## src/rtl/sdram_sched_pkg.sv

```systemverilog
// -----------------------------------------------------------------------------
// sdram_sched_pkg
// Shared types and constants for the SDRAM slot scheduler.
//   state_e          - scheduler FSM states (7)
//   SLOT_CPU/VID/TAPE - slot codes used to select the command field source
//   DEFAULT_CPU_DOUT  - value returned on cpu_dout before the first CPU read
// -----------------------------------------------------------------------------
package sdram_sched_pkg;

    typedef enum logic [2:0] {
        IDLE,
        CPU_CMD,
        CPU_RD,
        VID_CMD,
        VID_RD,
        TAPE_CMD,
        TAPE_RD
    } state_e;

    localparam logic [1:0] SLOT_CPU  = 2'd0;
    localparam logic [1:0] SLOT_VID  = 2'd1;
    localparam logic [1:0] SLOT_TAPE = 2'd2;

    localparam logic [7:0] DEFAULT_CPU_DOUT = 8'hFF;

    // Which requester owns a given state.
    function automatic logic [1:0] slot_of(input state_e s);
        case (s)
            CPU_CMD, CPU_RD: return SLOT_CPU;
            VID_CMD, VID_RD: return SLOT_VID;
            default:         return SLOT_TAPE;
        endcase
    endfunction

    function automatic logic is_cmd_state(input state_e s);
        return (s == CPU_CMD) || (s == VID_CMD) || (s == TAPE_CMD);
    endfunction

endpackage

```

## src/rtl/sdram_slot_sched.sv

```systemverilog
// -----------------------------------------------------------------------------
// sdram_slot_sched
// Shares the single SDRAM command port between the CPU bus, the video fetcher
// and the tape buffer. Every clkref pulse opens a window served in the fixed
// order CPU -> VIDEO -> TAPE; each slot issues at most one command.
//
// Build option: VIDEO_PORT_EN
//   defined   - vid_addr/vid_dout exist, the VIDEO slot reads one word per window
//   undefined - no vid_* ports, the VIDEO slot is skipped (CPU -> TAPE)
//
// Ports
//   clk_sys, reset_n        system clock, synchronous active-low reset
//   clkref                  window-start pulse (1 cycle)
//   cpu_addr/din/oe/we      CPU request, sampled at clkref (we wins over oe)
//   cpu_dout                last CPU read byte, held
//   vid_addr, vid_dout      video word address / last video word (option)
//   tape_addr/din/wr/rd     tape request levels, held until tape_ack toggles
//   tape_dout, tape_ack     last tape read byte / toggles per completed access
//   cmd_valid/ready/we/word/addr/wdata   command handshake to the SDRAM engine
//   rd_valid, rd_data       read return; byte chosen by address bit 0
//   overrun                 sticky: clkref arrived while a window was busy
// -----------------------------------------------------------------------------
module sdram_slot_sched
    import sdram_sched_pkg::*;
#(
    parameter int ADDR_W  = 23,
    parameter int WIN_LEN = 16
) (
    input  logic              clk_sys,
    input  logic              reset_n,
    input  logic              clkref,
    input  logic [ADDR_W-1:0] cpu_addr,
    input  logic [7:0]        cpu_din,
    input  logic              cpu_oe,
    input  logic              cpu_we,
    output logic [7:0]        cpu_dout,
`ifdef VIDEO_PORT_EN
    input  logic [ADDR_W-1:0] vid_addr,
    output logic [15:0]       vid_dout,
`endif
    input  logic [ADDR_W-1:0] tape_addr,
    input  logic [7:0]        tape_din,
    input  logic              tape_wr,
    input  logic              tape_rd,
    output logic [7:0]        tape_dout,
    output logic              tape_ack,
    output logic              cmd_valid,
    input  logic              cmd_ready,
    output logic              cmd_we,
    output logic              cmd_word,
    output logic [ADDR_W-1:0] cmd_addr,
    output logic [7:0]        cmd_wdata,
    input  logic              rd_valid,
    input  logic [15:0]       rd_data,
    output logic              overrun
);

    // A full CPU read + video read + tape read needs a handful of cycles of
    // handshaking; a window shorter than this cannot complete even with an
    // always-ready engine.
    if (WIN_LEN < 8) begin : g_win_len_check
        $error("sdram_slot_sched: WIN_LEN must be at least 8");
    end

    state_e     state;
    state_e     state_d;
    state_e     tape_slot;   // where to go when the tape slot comes up
    state_e     vid_slot;    // where to go when the video slot comes up
    logic       accept;
    logic [7:0] rd_byte;

    // NOTE: every signal assigned in an always_comb gets a default at the top;
    // a path that leaves one unassigned would infer a latch.
    always_comb begin
        accept    = cmd_valid & cmd_ready;
        rd_byte   = cmd_addr[0] ? rd_data[15:8] : rd_data[7:0];
        tape_slot = (tape_wr | tape_rd) ? TAPE_CMD : IDLE;
`ifdef VIDEO_PORT_EN
        vid_slot  = VID_CMD;
`else
        vid_slot  = tape_slot;
`endif
        state_d   = state;

        case (state)
            IDLE:     if (clkref)   state_d = (cpu_we | cpu_oe) ? CPU_CMD : vid_slot;
            // cmd_we still holds the field loaded on entry, so it tells a
            // write (done at accept) from a read (wait for data).
            CPU_CMD:  if (accept)   state_d = cmd_we ? vid_slot : CPU_RD;
            CPU_RD:   if (rd_valid) state_d = vid_slot;
            VID_CMD:  if (accept)   state_d = VID_RD;
            VID_RD:   if (rd_valid) state_d = tape_slot;
            TAPE_CMD: if (accept)   state_d = cmd_we ? IDLE : TAPE_RD;
            TAPE_RD:  if (rd_valid) state_d = IDLE;
            default:                state_d = IDLE;
        endcase
    end

    // NOTE: sequential state uses non-blocking assignments only, so every
    // register samples the pre-edge value of every other register.
    always_ff @(posedge clk_sys) begin
        // NOTE: reset is synchronous and covers every flop here, including the
        // held output data; an abandoned command simply disappears.
        if (!reset_n) begin
            state     <= IDLE;
            cmd_valid <= 1'b0;
            cmd_we    <= 1'b0;
            cmd_word  <= 1'b0;
            cmd_addr  <= '0;
            cmd_wdata <= '0;
            cpu_dout  <= DEFAULT_CPU_DOUT;
`ifdef VIDEO_PORT_EN
            vid_dout  <= '0;
`endif
            tape_dout <= '0;
            tape_ack  <= 1'b0;
            overrun   <= 1'b0;
        end else begin
            state <= state_d;

            // Valid drops in the cycle after an accept even when the next slot
            // starts right away, which guarantees a one-cycle gap between
            // commands.
            cmd_valid <= is_cmd_state(state_d) && !accept;

            if (clkref && (state != IDLE)) begin
                overrun <= 1'b1;
            end

            // Command fields are captured once on slot entry and held until
            // the handshake, independent of later requester activity.
            if ((state_d != state) && is_cmd_state(state_d)) begin
                case (slot_of(state_d))
                    SLOT_CPU: begin
                        cmd_we    <= cpu_we;
                        cmd_word  <= 1'b0;
                        cmd_addr  <= cpu_addr;
                        cmd_wdata <= cpu_din;
                    end
`ifdef VIDEO_PORT_EN
                    SLOT_VID: begin
                        cmd_we    <= 1'b0;
                        cmd_word  <= 1'b1;
                        cmd_addr  <= vid_addr;
                        cmd_wdata <= '0;
                    end
`endif
                    default: begin
                        // tape_wr has priority when both levels are held
                        cmd_we    <= tape_wr;
                        cmd_word  <= 1'b0;
                        cmd_addr  <= tape_addr;
                        cmd_wdata <= tape_din;
                    end
                endcase
            end

            // Read data is only taken in a read-wait state; strays are dropped.
            if (rd_valid) begin
                case (state)
                    CPU_RD:  cpu_dout  <= rd_byte;
`ifdef VIDEO_PORT_EN
                    VID_RD:  vid_dout  <= rd_data;
`endif
                    TAPE_RD: tape_dout <= rd_byte;
                    default: ;
                endcase
            end

            if (((state == TAPE_CMD) && accept && cmd_we) ||
                ((state == TAPE_RD) && rd_valid)) begin
                tape_ack <= ~tape_ack;
            end
        end
    end

endmodule
```

## config.mk

```make
export PLATFORM = ihp-sg13g2
export DESIGN_NAME = sdram_slot_sched
export DESIGN_NICKNAME = d
export VERILOG_FILES = /design/src/rtl/sdram_sched_pkg.sv /design/src/rtl/sdram_slot_sched.sv
export SDC_FILE = /design/constraint.sdc
export NUM_CORES = 1
export LEC_CHECK = 0
export BUFFER_PORTS_ARGS = -buffer_cell sg13g2_buf_2
export CAP_MARGIN = 0
export CELL_PAD_IN_SITES_DETAIL_PLACEMENT = 0
export CELL_PAD_IN_SITES_GLOBAL_PLACEMENT = 1
export CORE_UTILIZATION = 30
export CTS_BUF_LIST = sg13g2_buf_2
export CTS_CLUSTER_SIZE = 4
export DETAILED_ROUTE_END_ITERATION = 10
export GPL_TIMING_DRIVEN = 0
export PLACE_DENSITY_LB_ADDON = 0.08
export SYNTH_ARGS = -nofsm -noshare
export SYNTH_HDL_FRONTEND = slang
export SYNTH_SLANG_ARGS = --single-unit
```

## constraint.sdc

```tcl
create_clock -name clk_sys -period 1.5 [get_ports clk_sys]
set_clock_uncertainty 0.2 [all_clocks]
set_input_delay 0.225 -clock clk_sys [delete_from_list [all_inputs] [get_ports clk_sys]]
set_output_delay 0.225 -clock clk_sys [all_outputs]
set_load 0.02 [all_outputs]
```

# [After elaboration in Yosys (flattened, before gate mapping)]
# Cells that the tools add are included.
[classes] n_eq_ne=12 mux=18 bitwise_logic=4 n_reduce_logical=18
[op_table] op="two-way mux 3 bit" n=10
[op_table] op="two-way mux 23 bit" n=1
[op_table] op="one-hot mux 3 bit (6 select lines)" n=1
[op_table] op="two-way mux 8 bit" n=2
[op_table] op="== test 3 bit (second input constant)" n=5
[op_table] op="== test 3 x 2 -> 1 bit (second input constant)" n=4
[op_table] op="== test 3 x 1 -> 1 bit (second input constant)" n=2
[op_table] op="logical AND 1 bit" n=6
[op_table] op="OR reduction 2 bit" n=3
[op_table] op="two-way mux 2 bit" n=2
[op_table] op="one-hot mux 2 bit (2 select lines)" n=1
[op_table] op="AND reduction 2 bit" n=2
[op_table] op="zero test 3 bit" n=1
[op_table] op="logical OR 1 bit" n=3
[op_table] op="!= test 3 bit" n=1
[op_table] op="nonzero test 3 bit" n=1
[op_table] op="zero test 2 bit" n=1
[op_table] op="bitwise OR 1 bit" n=2
[op_table] op="AND 1 bit" n=1
[op_table] op="zero test 1 bit" n=1
[op_table] op="two-way mux 1 bit" n=1
[op_table] op="NOT 1 bit" n=1
[totals] reg_bits=54 input_bits=87

# [Depth between registers and ports, before layout]
[depth] depth_word=13 depth_mapped=10 mapped_depth_nobuf=6

# [Worst setup path before layout]
# Ideal clock, no wire load.
[synth_timing] path_kind="register to register" start="register cmd_we" end="register cmd_addr[13]" arrival_ps=1108 path_slack_ps=68 path_stages_with_launch=9 period_less_slack_ps=1432 cell_sequence="dfrbpq_1 > nand3_1 > or4_1 > and2_1 > and2_1 > buf_1 > buf_2 > a22oi_1 > a21oi_1"
[synth_via] elab_chain_len=10
[synth_lines] element="start, declared" line_no="sdram_slot_sched.sv:49" text="output logic cmd_we,"
[synth_lines] element="start signal, assigned" line_no="sdram_slot_sched.sv:135" text="cmd_we <= cpu_we;"
[synth_lines] element="start signal, assigned" line_no="sdram_slot_sched.sv:150" text="cmd_we <= tape_wr;"
[synth_lines] element="two-way mux 3 bit (on tied branches) (2 in series)" line_no="sdram_slot_sched.sv:89, sdram_slot_sched.sv:93"
[synth_lines] element="one-hot mux 3 bit (6 select lines) (*)" line_no="sdram_slot_sched.sv:85" text="case (state)"
[synth_lines] element="== test 3 x 2 -> 1 bit, or another cell as far along" line_no="sdram_sched_pkg.sv:28, sdram_sched_pkg.sv:36"
[synth_lines] element="OR reduction 2 bit" line_no="sdram_sched_pkg.sv:28" text="case (s)"
[synth_lines] element="one-hot mux 2 bit (2 select lines)" line_no="sdram_sched_pkg.sv:28"
[synth_lines] element="two-way mux 2 bit" line_no="sdram_slot_sched.sv:132" text="if ((state_d != state) && is_cmd_state(state_d)) begin"
[synth_lines] element="two-way mux 2 bit" line_no="sdram_slot_sched.sv:104" text="if (!reset_n) begin"
[synth_lines] element="zero test 2 bit" line_no="sdram_slot_sched.sv:133" text="case (slot_of(state_d))"
[synth_lines] element="two-way mux 23 bit" line_no="sdram_slot_sched.sv:133"
[synth_lines] element="end signal, assigned" line_no="sdram_slot_sched.sv:137" text="cmd_addr <= cpu_addr;"
[synth_lines] element="end signal, assigned" line_no="sdram_slot_sched.sv:152" text="cmd_addr <= tape_addr;"
[synth_lines] element="end, declared" line_no="sdram_slot_sched.sv:51" text="output logic [ADDR_W-1:0] cmd_addr,"
# Mark *: on every way between the ends. The rest lies on a longest branch, timed or not. The select of a mux whose other input is x is not followed.
# A chain may end at the register's enable or synchronous reset.

# [Final worst setup path]
[layout_timing] start="register state[0]" end="register cmd_addr[1]"
[layout_via] elab_chain_len=10
[layout_lines] element="start, declared" line_no="sdram_slot_sched.sv:65" text="state_e state;"
[layout_lines] element="start signal, assigned" line_no="sdram_slot_sched.sv:119" text="state <= state_d;"
[layout_lines] element="== test 3 x 2 -> 1 bit or == test 3 bit (tied branches)" line_no="sdram_slot_sched.sv:85"
[layout_lines] element="OR reduction 2 bit (no source line)"
[layout_lines] element="one-hot mux 3 bit (6 select lines)" line_no="sdram_slot_sched.sv:85"
[layout_lines] element="== test 3 x 2 -> 1 bit, or another cell as far along" line_no="sdram_sched_pkg.sv:28, sdram_sched_pkg.sv:36"
[layout_lines] element="OR reduction 2 bit" line_no="sdram_sched_pkg.sv:28"
[layout_lines] element="one-hot mux 2 bit (2 select lines)" line_no="sdram_sched_pkg.sv:28"
[layout_lines] element="two-way mux 2 bit" line_no="sdram_slot_sched.sv:132"
[layout_lines] element="two-way mux 2 bit" line_no="sdram_slot_sched.sv:104"
[layout_lines] element="zero test 2 bit" line_no="sdram_slot_sched.sv:133"
[layout_lines] element="two-way mux 23 bit" line_no="sdram_slot_sched.sv:133"
# Parallel ways exist; a longest one is shown, timed or not. The select of a mux whose other input is x is not followed.

==> flow_metrics.env <==
export IMPL_finish_instance_area_um2=8770
export IMPL_reg2reg_from="state[0]"
export IMPL_critPathLaunch="state[0]"
export IMPL_synth_area_leader_cell="dfrbpq_1"
export IMPL_worst_r2r_setup_slack_ns=-0.15
export IMPL_hold_class="in2reg"
export IMPL_first_iter_violations=95
export IMPL_total_power_uw=4250
export IMPL_critPathRequiredTime_ns=1.45
export IMPL_fin_crit_sh_pct=110
export IMPL_grt_overflow=0
export IMPL_cp_endpoint="cmd_addr[1]"
export IMPL_cts_root_buffer="buf_2"
export IMPL_clock_sinks=54
export IMPL_hold_viol_final=0
export IMPL_path_common_cell="buf_8"
export IMPL_syn_area_um2=5360
export IMPL_track_usage_pct=7.00
export IMPL_netlist_instances=330
export IMPL_die_h_um=169
export IMPL_antenna_found_initial=0
export IMPL_vias=3141
export IMPL_outcome="finished with violations"
export IMPL_cts_inserted_buffers=9
export IMPL_std_cell_rows=34
export IMPL_grt_setup_unrepaired="yes"
export IMPL_avgSynthCellArea_um2=16.2
export IMPL_tritoncts="done"
export IMPL_grt_max_degree=9
export IMPL_leakage_uw=0.588
export IMPL_worst_setup_path_end_kind="register"
export IMPL_viasPerCell=5.08
export IMPL_dieArea_um2=28400
export IMPL_cp_arrival_ns=1.60
export IMPL_cp_slowest_cell="dfrbpq_2"
export IMPL_timing_slew_headroom_pct=77.7
export IMPL_final_cell_mix="buf_2, tiehi, dfrbpq_1"
export IMPL_crit_path_max_fanout=8
export IMPL_vdd_drop_max_mv=6.04
export IMPL_synth_top_cells_by_area="dfrbpq_1, a21oi_1, and2_1"
export IMPL_grt_pass1_vias=3310
export IMPL_routed_wl_mm=15.2
export IMPL_drive_gt1_share_pct=32.8
export IMPL_final_common_cell="buf_2"
export IMPL_crit_type="reg2reg"
export IMPL_clock_path_buffers=2
export IMPL_max_freq_mhz=605
export IMPL_dieWidth_um=169
export IMPL_layout_min_cycle_time_ns=1.65
export IMPL_setup_viol=32
export IMPL_violations="negative setup slack"
export IMPL_fin_setup_tns_ns=-4.33
export IMPL_place_area_um2=7160
export IMPL_metal2_length_mm=8.34
export IMPL_port_buffers=136
export IMPL_wl_metal4_um=266
export IMPL_grt_pass1_wl_mm=22.3
export IMPL_worst_slack_ns=-0.152
export IMPL_reg2reg_depth=12
export IMPL_synth_warnings=1
export IMPL_preCtsSetupSlack_ns=-0.443
export IMPL_worst_slew_pin_slew_ns=0.558
export IMPL_htree_levels=3
export IMPL_maxUsedRoutingLayer="Metal4"
export IMPL_ant_nets=0
export IMPL_synth_seq_area_share_pct=49.4
export IMPL_drc=0
export IMPL_clk_pin_slew_ns=0.09
export IMPL_drtPass1Iterations=4
export IMPL_path_delay_family="buffers and inverters"
export IMPL_drv_cap=0
export IMPL_well_tap_count=0
export IMPL_fin_nets=705
export IMPL_synth_seq_cells=54
export IMPL_globalplace_congestion=0.554
export IMPL_powerDensity_nw_per_um2=484
export IMPL_area_growth_pct=63.7
export IMPL_start_util_pct=31.3
export IMPL_worst_path_stages=12
export IMPL_path_buf_inv=6
export IMPL_dp_hpwl_mm=11.8
export IMPL_wl_metal3_mm=6.62
export IMPL_num_io_pins=139
export IMPL_critPathMaxStageDelay_ns=0.23
export IMPL_wire_per_inst_um=24.6
export IMPL_whs_ns=0.0325
export IMPL_fp_coreArea_um2=17100
export IMPL_clk_latency_ns=0.26
export IMPL_rr_endpoint="cmd_addr[1]"
export IMPL_drv_slew=0
export IMPL_diodes=0
export IMPL_cp_cell_sequence="buf_16, nor3_2, nand3_1, buf_4, buf_2, a21oi_2, a21o_1, buf_8, buf_8, buf_8, o21ai_1, a21oi_1"
export IMPL_synth_top_area_share_pct=49.4
export IMPL_synth_distinct_cells=27
export IMPL_start_kind="register"
export IMPL_drv_fanout=0
-- sequential cells by signal, indices dropped and copies added (netlist names) --
| signal | count |
|---|---|
| cmd_addr | 23 |
| cmd_valid | 1 |
| cmd_wdata | 8 |
| cmd_we | 1 |
| cpu_dout | 8 |
| overrun | 1 |
| state | 3 |
| tape_ack | 1 |
| tape_dout | 8 |
-- where the power goes --
group          total, µW  internal, µW  switching (µW)
clock                440           124             315
combinational       1580           905             674
sequential          2230          2160            71.3
total               4250          3190            1060
-- repair_timing --
action                                  in CTS  in global routing
endpoints found under the setup margin      40                 39
setup buffers                               15                  6
hold buffers                                36                 11
cloned                                       0                  0
resized for setup                           69                 19
pin swaps                                   42                 28
hold endpoints to repair                    33                 11
-- metal layers --
metal   global-route usage [%]  vias to the layer above
Metal4                       0                        0
Metal1                       -                     1720
Metal3                    11.4                       52
Metal2                    17.3                     1369
Metal5                       0                        -
-- stage by stage --
stage | cells | util, %
after floorplan | 383 | -
after global placement | 519 | 40.8
after detailed placement | 544 | 41.9
after CTS | 603 | 48.9
after global routing | 618 | 51.3
final | 618 | 51.3
-- synth_stat cells --
cell type,count
or4_1,2
tiehi,1
or2_1,1
o21ai_1,34
nor3_1,5
and2_1,37
nand2_1,27
a21o_1,1
mux2_1,8
and4_2,1
nand2b_1,8
buf_1,12
tielo,1
dfrbpq_1,54
xor2_1,2
nor2_1,9
nand4_1,2
buf_8,8
and3_1,1
buf_2,8
buf_4,4
nor3_2,1
a21oi_1,45
nand3_1,18
a22oi_1,30
inv_1,4
nor2b_1,6
-- worst min path at each step --
stage	startpoint	end	slack [ns]	depth (start not counted)
after floorplan	overrun	overrun	0.12	2
after global placement	overrun	overrun	0.07	2
after detailed placement	overrun	overrun	0.08	2
after CTS	cpu_din[5]	cmd_wdata[5]	0.0007	4
after global routing	cpu_addr[4]	cmd_addr[4]	0.009	4
final	cpu_addr[9]	cmd_addr[9]	0.03	4
-- tightest hold or removal path: stages --
cell	delay, ns
buf_2	0.06
and2_1	0.06
a22oi_1	0.07
a21oi_1	0.06
-- layout make-up --
cell class              count  area [µm²]
plain buffers              27         443
tie cells                  55         399
flip-flops and latches     54        2650
multi-input cells         238        2280
clock inverters             2        10.9
clock buffers               9        81.6
fillers                  1014        8320
inverters                   4        21.8
repair buffers            229        2880
-- cells by family after synthesis --
logic type | count (synthesis) | synth area share [%]
mux | 8 | 2.71
xor+xnor | 2 | 0.542
other cells | 2 | 0.271
buf+inv | 36 | 8.00
flops | 54 | 49.4
compound gates | 110 | 19.7
simple gates | 118 | 19.4
No activity file was read; power rests on OpenSTA's default activity.
